`src/rtl/store_buffer_pkg.sv`:
```
// Shared sizing and entry layout for the posted-write store buffer.
// Entry layout is {pc[31:0], be[3:0], data[31:0], addr[31:2]}, MSB first.
package store_buffer_pkg;
  localparam int SB_DEPTH = 4;
  localparam int SB_PTR_W = 2;

  typedef struct packed {
    logic [31:0] pc;
    logic [3:0]  be;
    logic [31:0] data;
    logic [29:0] addr;
  } sb_entry_t;
endpackage

```
`src/rtl/sb_fwd_merge.sv`:
```
// Byte-lane store-to-load forwarding over the pending entries.
// Entries are walked oldest to youngest, so the youngest matching writer of a lane wins.
module sb_fwd_merge
  import store_buffer_pkg::*;
#(
  parameter int DEPTH = SB_DEPTH,
  parameter int PTR_W = SB_PTR_W
) (
  input  sb_entry_t          entries [DEPTH],
  input  logic [DEPTH-1:0]   valid,
  input  logic [PTR_W-1:0]   head,
  input  logic [29:0]        ld_word,
  output logic [3:0]         fwd_be,
  output logic [31:0]        fwd_d
);
  genvar gi;
  generate
    for (gi = 0; gi < 4; gi++) begin : g_lane
      logic       lane_hit;
      logic [7:0] lane_d;

      always_comb begin
        logic [PTR_W-1:0] idx;
        lane_hit = 1'b0;
        lane_d   = 8'h00;
        idx      = '0;
        for (int k = 0; k < DEPTH; k++) begin
          idx = head + PTR_W'(k);
          if (valid[idx] && entries[idx].addr == ld_word && entries[idx].be[gi]) begin
            lane_hit = 1'b1;
            lane_d   = entries[idx].data[8*gi +: 8];
          end
        end
      end

      assign fwd_be[gi]       = lane_hit;
      assign fwd_d[8*gi +: 8] = lane_d;
    end
  endgenerate
endmodule

```
`src/rtl/store_buffer.sv`:
```
// Posted-write FIFO between the MEM-stage store path and data memory,
// with byte-wise forwarding from pending entries to the load path.
module store_buffer
  import store_buffer_pkg::*;
#(
  parameter int DEPTH = SB_DEPTH,
  parameter int PTR_W = SB_PTR_W
) (
  input  logic             clk,
  input  logic             reset,
  input  logic             st_valid,
  output logic             st_ready,
  input  logic [31:0]      st_addr,
  input  logic [31:0]      st_data,
  input  logic [3:0]       st_be,
  input  logic [31:0]      st_pc,
  input  logic [31:0]      ld_addr,
  output logic [3:0]       ld_fwd_be,
  output logic [31:0]      ld_fwd_d,
  output logic             dm_we,
  input  logic             dm_ready,
  output logic [31:0]      dm_addr,
  output logic [31:0]      dm_wd,
  output logic [3:0]       dm_be,
  output logic [31:0]      dm_pc,
  output logic [PTR_W:0]   count,
  output logic             empty
);
  localparam logic [PTR_W:0] FULL_COUNT = (PTR_W+1)'(DEPTH);

  sb_entry_t        mem [DEPTH];
  logic [DEPTH-1:0] valid_reg;
  logic [PTR_W-1:0] head_reg;
  logic [PTR_W-1:0] tail_reg;
  logic [PTR_W:0]   count_reg;
  logic             push;
  logic             pop;
  sb_entry_t        head_entry;
  logic             unused_addr_bits;

  assign unused_addr_bits = ^{st_addr[1:0], ld_addr[1:0]};

  assign count    = count_reg;
  assign empty    = (count_reg == '0);
  assign st_ready = (count_reg != FULL_COUNT);
  assign dm_we    = !empty;
  assign push     = st_valid && st_ready;
  assign pop      = dm_we && dm_ready;

  // Storage carries no reset; the valid mask alone decides what is live.
  always_ff @(posedge clk) begin
    if (push) begin
      mem[tail_reg] <= '{pc: st_pc, be: st_be, data: st_data, addr: st_addr[31:2]};
    end
  end

  always_ff @(posedge clk or posedge reset) begin
    if (reset) begin
      head_reg  <= '0;
      tail_reg  <= '0;
      count_reg <= '0;
      valid_reg <= '0;
    end else begin
      if (pop) begin
        head_reg            <= head_reg + 1'b1;
        valid_reg[head_reg] <= 1'b0;
      end
      if (push) begin
        tail_reg            <= tail_reg + 1'b1;
        valid_reg[tail_reg] <= 1'b1;
      end
      case ({push, pop})
        2'b10:   count_reg <= count_reg + 1'b1;
        2'b01:   count_reg <= count_reg - 1'b1;
        default: count_reg <= count_reg;
      endcase
    end
  end

  // Head fields read as zero while empty so stale storage never reaches the DM port.
  assign head_entry = mem[head_reg];
  assign dm_addr    = dm_we ? {head_entry.addr, 2'b00} : 32'h0;
  assign dm_wd      = dm_we ? head_entry.data : 32'h0;
  assign dm_be      = dm_we ? head_entry.be : 4'h0;
  assign dm_pc      = dm_we ? head_entry.pc : 32'h0;

  sb_fwd_merge #(
    .DEPTH (DEPTH),
    .PTR_W (PTR_W)
  ) u_fwd (
    .entries (mem),
    .valid   (valid_reg),
    .head    (head_reg),
    .ld_word (ld_addr[31:2]),
    .fwd_be  (ld_fwd_be),
    .fwd_d   (ld_fwd_d)
  );
endmodule

```
`config.mk`:
```
export PLATFORM = asap7
export DESIGN_NAME = store_buffer
export DESIGN_NICKNAME = d
export VERILOG_FILES = /design/src/rtl/store_buffer_pkg.sv /design/src/rtl/sb_fwd_merge.sv /design/src/rtl/store_buffer.sv
export SDC_FILE = /design/constraint.sdc
export NUM_CORES = 1
export LEC_CHECK = 0
export BUFFER_PORTS_ARGS = -buffer_cell BUFx2_ASAP7_75t_R
export CORE_ASPECT_RATIO = 0.75
export CORE_MARGIN = 2
export CORE_UTILIZATION = 29
export CORNER = BC
export CTS_CLUSTER_SIZE = 10
export DETAILED_ROUTE_END_ITERATION = 8
export PLACE_DENSITY = 0.56
export SLEW_MARGIN = 20
export SYNTH_ARGS = -nofsm -noshare
export SYNTH_HDL_FRONTEND = slang
export SYNTH_SLANG_ARGS = --single-unit
```
`constraint.sdc`:
```
# times in ps, capacitances in fF
create_clock -name clk -period 360 [get_ports clk]
set_input_delay 18 -clock clk [delete_from_list [all_inputs] [get_ports clk]]
set_output_delay 18 -clock clk [all_outputs]
set_load 1 [all_outputs]
```
==> results of run 1 <==
## cell usage in the layout, fill, tap and decap left out, types with 44 or more instances in the layout
master,count
AND2x2,278
AO21x1,663
AO32x1,49
AOI21x1,78
BUFx2,767
BUFx24,44
BUFx3,216
BUFx6f,69
DFFHQNx1,392
INVx1,228
NAND2x1,203
NAND2x2,47
NOR2x1,442
OA211x2,228
OA21x2,152
OAI21x1,58
OR3x1,59
XNOR2x2,46
## path summary, 6_finish.rpt
kind | start | end | slack [ps] | cells past startpoint
max in group asynchronous | reset | head_reg[0] | 321 | 7
hold reg to reg | valid_reg[0] | valid_reg[0] | 40 | 1
hold / removal | st_valid | tail_reg[1] | 7 | 5
setup reg to reg | count[1] | mem[288] | 62 | 9
setup / recovery | head_reg[0] | ld_fwd_d[7] | -94 | 15
min in group asynchronous | reset | count[1] | 17 | 7
## cell families after synthesis
| logic type | share of synthesized area [%] |
|---|---|
| simple gates | 25.3 |
| xor+xnor | 2.03 |
| buf+inv | 8.36 |
| other cells | 0.0217 |
| compound gates | 34.9 |
| flops | 29.4 |
## worst register-to-register path, stage delays in order (launching register included)
cell	delay, ps
DFFASRHQNx1	60
NAND2x1	15
OR2x2	18
NAND2x1	13
NOR2x1	23
AND2x4	40
BUFx24	37
NOR2x1	53
AO21x1	18
BUFx2	14
## power breakdown
part	switching, mW	internal, mW
Sequential	0.883	3.32
Clock	0.775	1.69
Combinational	5.65	6.51
## metrics by stage
stage	instances	util (%)	setup TNS (ps)
floorplan	3481	-	0
global route	4644	37.4	-4042
detailed placement	4003	31.8	-632
finish	4644	37.4	-3171
CTS	4621	36.8	-3248
global placement	4003	31.8	-572
## layout make-up
cell class / instances / area share, %
timing repair buffer: 1103 / 19.0
tap: 296 / 1.69
clock buffer: 50 / 3.88
clock inverter: 4 / 0.245
timing repair inverter: 1 / 0.0228
multi-input combinational: 2542 / 49.9
tie: 13 / 0.111
sequential: 403 / 23.2
inverter: 232 / 2.03
## metal layers
metal	vias to the layer above	global-route usage, %
M1	13700	-
M5	0	2.01
M2	19700	20.7
M6	0	0
M7	-	0
M3	2347	17.3
M4	384	2.91
## repair_timing
| item | in CTS | in global routing |
|---|---|---|
| resized for setup | 134 | 100 |
| hold buffers | 522 | 0 |
| setup endpoints to repair | 91 | 91 |
| pin swaps | 54 | 81 |
| cloned | 13 | 16 |
| endpoints found under the hold margin | 413 | 0 |
| setup buffers | 29 | 7 |
==> key figures, run 1 <==
Critical path
  – Delay-heaviest family, CP: compound AO/OA/AOI/OAI gates
  – Startpoint Class: flop
  – Worst path bufs/invs: 6
  – CP Class: reg2out
  – Critical Path, Cell by Cell: BUFx6f, BUFx6f, BUFx12f, BUFx6f, NAND2x1, OA211x2, OR3x1, AO22x2, AO21x1, OR4x1, BUFx6f, OA211x2, AO221x1, AO32x1, BUFx3
  – Critical Path Sink Type: primary output
  – Critical path required time: 342 ps
  – CP max-delay cell: DFFASRHQNx1
  – Crit path DAT: around 440 ps
  – CP max FO: 8
  – Cell mode on critical path: BUFx6f
  – CP max stage delay: 46 ps

Clock tree
  – CTS tree: done
  – Clock transition at path regs: 10 ps
  – Clock sinks: 403
  – Clk Tree Root Cell: BUFx16f
  – Longest Clk Path Bufs: 3
  – TritonCTS Buffers: 46
  – H-tree depth: 2
  – Clk Latency, worst-skew pair: 72 ps

Flow run
  – Max-cap violations: 0

Yosys
  – Avg Cell Area, Syn: 0.116 um2
  – Register bit total from synthesis: between 400 and 500
  – Top FF cell, synth: DFFHQNx1
  – Top-count cell post-synth: AO21x1
  – Gate Count Post-Synth: 3470
  – Post-synthesis instance area: 403 um2
  – Fraction of registers with async set/reset: 2.73%
  – List of most frequent post-synthesis cells: 673 x AO21x1, 442 x NOR2x1, 392 x DFFHQNx1
  – Warnings, synthesis: 1
  – Top post-synthesis cells by area: DFFHQNx1 28%, AO21x1 15%, NOR2x1 9.6%
  – Cell taking the most area after synthesis: DFFHQNx1
  – Sequential fraction of the synthesis area: between 20% and 30%
  – Synth top area share: 28.4%
  – Unique masters post-synth: 46

Floorplan
  – Initial Util: 29.4%
  – Die width: 47.0 um
  – # rows: 118
  – Core footprint: 1370 um2
  – Die Footprint: around 1700 um2
  – # IOs: approximately 280
  – Die height: 36.3 um

STA
  – Max Freq: 2210 MHz
  – Worst slew pin tran: about 270 ps
  – Worst-case hold slack: between 7 and 8 ps
  – Clk_skew: 8.66 ps
  – Min Tclk post-route: 454 ps
  – RSZ-0062 raised after global routing: true
  – Headroom to the max-slew limit: between 10 and 15%
  – Period utilization: 126%
  – Max Slew Vio Count: 0
  – Fin worst setup slack: -93.5 ps
  – Final Hold Viols: 0
  – Final setup fails: 44

Route
  – DRT Pass-1 Iters: 5
  – Final ANT Viol Nets: 0
  – Top sig layer: M5
  – DR iter-0 viols: just over 800
  – Vias per Instance: 7.78
  – Routed vias: 36100
  – M2 wire length: 5290 um
  – DR WL M3: 6160 um
  – Drc violations: 0
  – DRT Wirelength: 13400 um
  – Drt wl/cell: 2.89 um
  – M4 wire len: 1440 um

Finish
  – Nets@finish: 4478
  – Share of layout cells above drive strength 1: 45.7%
  – Sequential cell area: between 100 and 150 um2
  – Synthesis-to-layout area growth: 26.9%
  – Filler cell count: 6637
  – N_diodes: 0
  – Multi-input gate area: 255 um2
  – Max FFs per register: 392
  – Fin area: 511 um2

Run status
  – Failing checks: negative setup slack
  – Outcome: finished, violations left

GRT
  – GR Util All Layers: under 10%
  – GRT overflow: 0
  – Largest net degree at the start of global routing: between 100 and 150
  – Global-route wire length before repair: 18800 um
  – Vias in the first global route: 31000

Pwr
  – Total power: ~19 mW
  – Pwr Density: 36800 nW/um2
  – Worst IR Drop VDD: 9.93 mV
  – Leak: 334 nW

Place
  – GP Congestion: around 0.63
  – Dpl ws: -23.6 ps
  – Dpl hpwl: 9410 um
  – Port Buffers: around 270
  – Placed cell area: 435 um2

Hold path
  – Hold Crit Class: in2reg
Note: power is estimated with default switching activity, not from simulation.
==> run 2, diff against run 1 <==
--- a/config.mk
+++ b/config.mk
@@ -13,6 +13,8 @@
 export CTS_CLUSTER_SIZE = 10
 export DETAILED_ROUTE_END_ITERATION = 8
 export PLACE_DENSITY = 0.56
+export RECOVER_POWER = 100
+export SETUP_SLACK_MARGIN = 2.0
 export SLEW_MARGIN = 20
 export SYNTH_ARGS = -nofsm -noshare
 export SYNTH_HDL_FRONTEND = slang
==> run 2 against run 1 <==
The run still ends with negative setup slack unresolved. Hold slack got worse by 2.0 ps. First-iteration DRC count is 3.5% higher. Clock-buffer cell count is the same. Critical path type unchanged.
==> key figures, run 2 (synthesis gave the netlist of run 1 again) <==
STA
  – Period utilization: 126% (+0.30 points)
  – Clk_skew: 8.87 ps (+0.205 ps)
  – Final Hold Viols: 0 (unchanged)
  – Fin worst setup slack: -94.6 ps (-1.10 ps)
  – Max Slew Vio Count: 0 (unchanged)
  – Max Freq: 2200 MHz (-0.24%)
  – Min Tclk post-route: 455 ps (+1.10 ps)
  – Worst slew pin tran: 267 ps (-5.85 ps)
  – Headroom to the max-slew limit: 16.7% (+1.8 points)
  – Setup TNS: -4347 ps (-1176 ps)
  – RSZ-0062 raised after global routing: true
  – Final setup fails: 134 (+200%)

Route
  – DRT Pass-1 Iters: 4 (-1)
  – M2 wire length: 5300 um (+0.32%)
  – DR WL M3: 6180 um (+0.32%)
  – Vias per Instance: 7.76 (-0.21%)
  – Final ANT Viol Nets: 0 (unchanged)
  – M4 wire len: 1410 um (-2.1%)
  – Top sig layer: M6
  – DR iter-0 viols: 856 (+3.5%)
  – Routed vias: 36000 (-0.23%)
  – Drt wl/cell: 2.88 um (about the same)
  – Drc violations: 0 (unchanged)
  – DRT Wirelength: 13400 um (about the same)

Critical path
  – Critical path required time: 342 ps (about the same)
  – Worst reg-to-reg path cell count: 7 (-2)
  – CP Class: reg2out
  – CP max stage delay: 46 ps (about the same)
  – Critical Path Sink Type: primary output
  – Reg2reg setup slack: -24 ps (-86 ps)
  – Reg2Reg Launch Point: count[1]
  – RR Endpoint: mem[301]
  – Startpoint Class: flop
  – Delay-heaviest family, CP: simple AND/OR/NAND/NOR gates
  – CP endpoint: ld_fwd_d[25]
  – Critical Path, Cell by Cell: BUFx3, BUFx12f, BUFx12f, BUFx6f, AND2x4, AO21x2, XNOR2x2, NAND2x1, AND5x1, AND4x2, AND5x2, BUFx6f, AOI21x1, AO32x1, BUFx3
  – Crit path depth: 15 (unchanged)
  – Worst path bufs/invs: 6 (unchanged)
  – Crit path DAT: 437 ps (about the same)
  – Critical Path Start: head_reg[0]
  – CP max FO: 7 (-1)
  – CP max-delay cell: DFFASRHQNx1

GRT
  – Vias in the first global route: 31000 (+0.032%)
  – Largest net degree at the start of global routing: 136 (unchanged)
  – GR Util All Layers: 8.81% (about the same)
  – Global-route wire length before repair: 18800 um (about the same)
  – GRT overflow: 0 (unchanged)

Run status
  – Failing checks: negative setup slack
  – Outcome: finished, violations left

Floorplan
  – Core footprint: 1370 um2 (unchanged)
  – Initial Util: 29.4% (unchanged)
  – Die height: 36.3 um (unchanged)
  – # rows: 118 (unchanged)
  – # IOs: 278 (unchanged)
  – Die Footprint: 1710 um2 (unchanged)
  – Die width: 47.0 um (unchanged)

Clock tree
  – CTS tree: done
  – Clk Tree Root Cell: BUFx16f
  – Clock sinks: 403 (unchanged)
  – TritonCTS Buffers: 46 (unchanged)
  – Longest Clk Path Bufs: 3 (unchanged)
  – Clock transition at path regs: 10 ps (about the same)
  – H-tree depth: 2 (unchanged)
  – Clk Latency, worst-skew pair: 72 ps (about the same)

Finish
  – Max FFs per register: 392 (unchanged)
  – Nets@finish: 4477 (-0.022%)
  – N_diodes: 0 (unchanged)
  – Fin area: 509 um2 (-0.46%)
  – Synthesis-to-layout area growth: 26.3%
  – Final std cells w/o fill: 4643 (-0.022%)
  – Most common cell after layout, fill and taps aside: BUFx2
  – Commonest non-fill, non-tap cells in the layout: 786 x BUFx2, 663 x AO21x1, 442 x NOR2x1
  – Share of layout cells above drive strength 1: 45.4% (-0.24 points)

Pwr
  – Switching Power: 7.28 mW (-0.28%)
  – Clk pwr share: 13.1% (about the same)
  – Leak: 331 nW (-0.96%)
  – Net Sw Frac: 38.8% (about the same)
  – Comb pwr share: 64.5% (about the same)
  – Sequential Power Share: 22.3% (about the same)
  – Total internal power: 11.5 mW (-0.20%)
  – Pwr Density: 36900 nW/um2 (+0.23%)
  – Total power: 18.8 mW (-0.23%)
  – Worst IR Drop VDD: 9.89 mV (-0.33%)

Place
  – Placed cell area: 435 um2 (unchanged)
  – Port Buffers: 271 (unchanged)
  – GP Congestion: 0.635 (unchanged)
  – Dpl cells: 4003 (unchanged)
  – Dpl ws: -23.6 ps (unchanged)
  – Dpl hpwl: 9410 um (unchanged)

Hold path
  – Hold Startpoint: st_valid
  – Hold Crit Class: in2reg

Flow run
  – Max-cap violations: 0 (unchanged)
-- run 2: worst register-to-register path: stages, from the launching register on --
cell and delay [ps]:
DFFASRHQNx1 60, NAND2x1 15, OR2x2 18, AND2x2 22, AND3x1 89, INVx1 87, BUFx3 49, AO21x1 36
-- run 2: layout make-up --
class	count	area (um2)
Clock buffer	50	19.8
Clock inverter	4	1.25
Fill cell	6650	859
Inverter	232	10.4
Multi-Input combinational cell	2542	254
Sequential cell	403	118
Tap cell	296	8.63
Tie cell	13	0.569
Timing Repair Buffer	1102	95.3
Timing Repair inverter	1	0.117
-- run 2: per-stage QoR --
stage | hold slack (ps) | util [%]
finish | 5.14 | 37.2
global route | 2.13 | 37.2
CTS | 0.0578 | 36.9
detailed placement | 37.6 | 31.8
global placement | 37.5 | 31.8
floorplan | 17.6 | -
-- run 2: power by group through the flow --
stage / clock, mW / combinational (mW) / sequential (mW)
2_1_floorplan: 0 / 8.74 / 4.10
3_3_place_gp: 0 / 10.9 / 4.20
3_5_place_dp: 0 / 11.0 / 4.19
4_1_cts: 2.48 / 11.7 / 4.17
5_1_grt: 2.56 / 12.6 / 4.25
6_report: 2.46 / 12.1 / 4.19
-- run 2: worst min path at each step --
stage	cells past startpoint	slack, ps	endpoint
finish	5	5	tail_reg[1]
global route	5	2	mem[34]
CTS	6	0.06	mem[244]
detailed placement	2	38	mem[234]
global placement	2	38	mem[234]
floorplan	1	18	count[0]
-- run 2: timing repair --
action	in CTS	in global routing
gates cloned	13	15
hold endpoints to repair	413	0
pin swaps	53	82
setup endpoints to repair	94	94
resized for setup	140	91
hold buffers	522	0
setup buffers	29	7
-- run 2: routing by layer --
layer	GRT usage (%)	vias to the layer above
M1	-	13700
M2	20.7	19700
M3	17.3	2270
M4	2.91	372
M5	2.01	6
M6	0	0
M7	0	-
==> run 3, diff against run 2 <==
--- a/config.mk
+++ b/config.mk
@@ -8,11 +8,11 @@
 export BUFFER_PORTS_ARGS = -buffer_cell BUFx2_ASAP7_75t_R
 export CORE_ASPECT_RATIO = 0.75
 export CORE_MARGIN = 2
-export CORE_UTILIZATION = 29
+export CORE_UTILIZATION = 61
 export CORNER = BC
 export CTS_CLUSTER_SIZE = 10
 export DETAILED_ROUTE_END_ITERATION = 8
-export PLACE_DENSITY = 0.56
+export PLACE_DENSITY = 0.92
 export RECOVER_POWER = 100
 export SETUP_SLACK_MARGIN = 2.0
 export SLEW_MARGIN = 20
==> run 3 against run 2 <==
The flow finishes with violations (max-slew violations, negative setup slack). First-iteration DRC count up 43%. Register-to-register slack worse by 9.7 ps. Critical path depth down 7. Setup slack worse by 29 ps. Hold slack better by 0.64 ps. Sequential share of layout area up 1.0 points. Via count up 4.6%. Clock skew down 1.0 ps. Clock-buffer cell count unchanged. Combinational power about the same.
==> key figures, run 3 (synthesis gave the netlist of run 1 again) <==
Place
  – Dpl hpwl: 7780 um (-17%)
  – Port Buffers: 271 (unchanged)
  – GP Congestion: 0.712 (+12%)

Critical path
  – Startpoint Class: flop
  – CP max FO: 112 (+105)
  – Critical path required time: 342 ps (about the same)
  – Crit path DAT: 466 ps (+29 ps)
  – Critical Path Sink Type: primary output
  – Worst reg-to-reg path cell count: 9 (+2)
  – CP Class: reg2out

STA
  – Worst slew pin tran: 328 ps (+61.0 ps)
  – Worst-case hold slack: 5.77 ps (+0.636 ps)
  – Setup TNS: -5895 ps (-1548 ps)
  – Max Slew Vio Count: 14 (+14)
  – Final setup fails: 192 (+43%)
  – Max Freq: 2070 MHz (-6.0%)
  – Clk_skew: 7.86 ps (-1.01 ps)
  – Min Tclk post-route: 484 ps (+29.1 ps)
  – Final Hold Viols: 0 (unchanged)
  – Period utilization: 134% (+8.1 points)
  – Fin worst setup slack: -124 ps (-29.1 ps)
  – RSZ-0062 raised after global routing: true
  – Headroom to the max-slew limit: -2.37% (-19 points)

Route
  – Drt wl/cell: 2.83 um (-1.7%)
  – Drc violations: 0 (unchanged)
  – DRT Pass-1 Iters: 4 (unchanged)
  – Final ANT Viol Nets: 0 (unchanged)
  – Vias per Instance: 8.51 (+9.7%)
  – DRT Wirelength: 12500 um (-6.3%)
  – Routed vias: 37700 (+4.6%)
  – DR iter-0 viols: 1227 (+43%)

Finish
  – Most common cell after layout, fill and taps aside: BUFx2
  – Nets@finish: 4353 (-2.8%)
  – Synthesis-to-layout area growth: 21.1%
  – N_diodes: 0 (unchanged)
  – Commonest non-fill, non-tap cells in the layout: 780 x BUFx2, 656 x AO21x1, 439 x NOR2x1
  – Max FFs per register: 392 (unchanged)
  – Share of layout cells above drive strength 1: 43.5% (-1.9 points)

GRT
  – GRT overflow: 0 (unchanged)
  – Vias in the first global route: 31800 (+2.5%)
  – GR Util All Layers: 15.2% (+6.4 points)
  – Largest net degree at the start of global routing: 113 (-17%)
  – Global-route wire length before repair: 17600 um (-6.5%)

Clock tree
  – H-tree depth: 2 (unchanged)
  – Clk Tree Root Cell: BUFx8
  – CTS tree: done
  – Clock sinks: 403 (unchanged)
  – Clock transition at path regs: 9 ps (about the same)
  – TritonCTS Buffers: 46 (unchanged)
  – Clk Latency, worst-skew pair: 76 ps (+4 ps)
  – Longest Clk Path Bufs: 3 (unchanged)

Run status
  – Outcome: finished, violations left
  – Failing checks: max-slew violations, negative setup slack

Floorplan
  – Die Footprint: 884 um2 (-48%)
  – Die width: 33.7 um (-28%)
  – # rows: 81 (-31%)
  – Die height: 26.3 um (-28%)
  – # IOs: 278 (unchanged)
  – Core footprint: 647 um2 (-53%)
  – Initial Util: 62.2% (+33 points)

Pwr
  – Worst IR Drop VDD: 13.9 mV (+40%)
  – Leak: 314 nW (-5.2%)
  – Pwr Density: 36700 nW/um2 (-0.68%)

Flow run
  – Max-cap violations: 0 (unchanged)

Hold path
  – Hold depth: 6 (+1)
  – Hold Crit Class: in2reg
-- run 3: timing repair --
item	CTS	global route
pin swaps	18	56
setup endpoints to repair	90	99
gates cloned	4	14
endpoints found under the hold margin	414	0
hold buffers	501	0
gates resized for setup	59	123
setup buffers	3	17
-- run 3: area by class of cell --
| type | instances | area (um2) |
|---|---|---|
| timing repair buffer | 979 | 82.4 |
| tap | 203 | 5.92 |
| fill | 2671 | 160 |
| clock buffer | 50 | 14.3 |
| multi-input combinational | 2542 | 255 |
| clock inverter | 3 | 0.816 |
| tie | 13 | 0.569 |
| inverter | 232 | 10.5 |
| sequential | 403 | 118 |
-- run 3: worst max-delay path: stages, from the launching register on --
cell	delay [ps]
DFFASRHQNx1	42
BUFx6f	20
BUFx3	25
BUFx6f	27
OA211x2	93
AO21x1	17
AO221x1	21
AO32x1	22
BUFx2	14
-- run 3: worst paths after layout --
| check | startpoint | endpoint | slack [ps] |
|---|---|---|---|
| worst max-delay path | head_reg[1] | ld_fwd_d[29] | -124 |
| max in group asynchronous | reset | valid_reg[1] | 329 |
| worst min-delay path | st_addr[17] | mem[211] | 6 |
| worst max register to register | count[1] | mem[366] | -34 |
| min in group asynchronous | reset | tail_reg[0] | 12 |
| worst min register to register | valid_reg[0] | valid_reg[0] | 45 |
-- run 3: metal layers --
layer | routed length (um) | share of wire [%] | up-vias | track usage, %
M1 | - | - | 13400 | -
M2 | 3770 | 30 | 19500 | 34.1
M3 | 5830 | 47 | 4115 | 29.6
M4 | 2340 | 19 | 561 | 6.69
M5 | 552 | 4.4 | 29 | 4.02
M6 | 34 | 0.27 | 4 | 0.0810
M7 | 4 | 0.032 | - | 0.0439
-- run 3: power breakdown --
group	leakage [nW]	internal [mW]	total, mW	switching [mW]
clock	14.9	1.14	1.88	0.747
sequential	62.3	3.32	4.23	0.913
combinational	237	6.15	11.8	5.60
total	314	10.6	17.9	7.26
-- run 3: stage by stage --
stage,setup slack (ps),util [%],power (mW),cell area (um2),instances
3_3_place_gp,-9.17,65.5,14.5,424,3835
6_report,-124,75.3,17.9,488,4425
2_1_floorplan,34.6,-,12.8,403,3481
3_5_place_dp,-12.9,65.5,14.7,424,3835
5_1_grt,-103,75.3,18.2,488,4425
4_1_cts,-89.6,74.1,17.0,480,4396
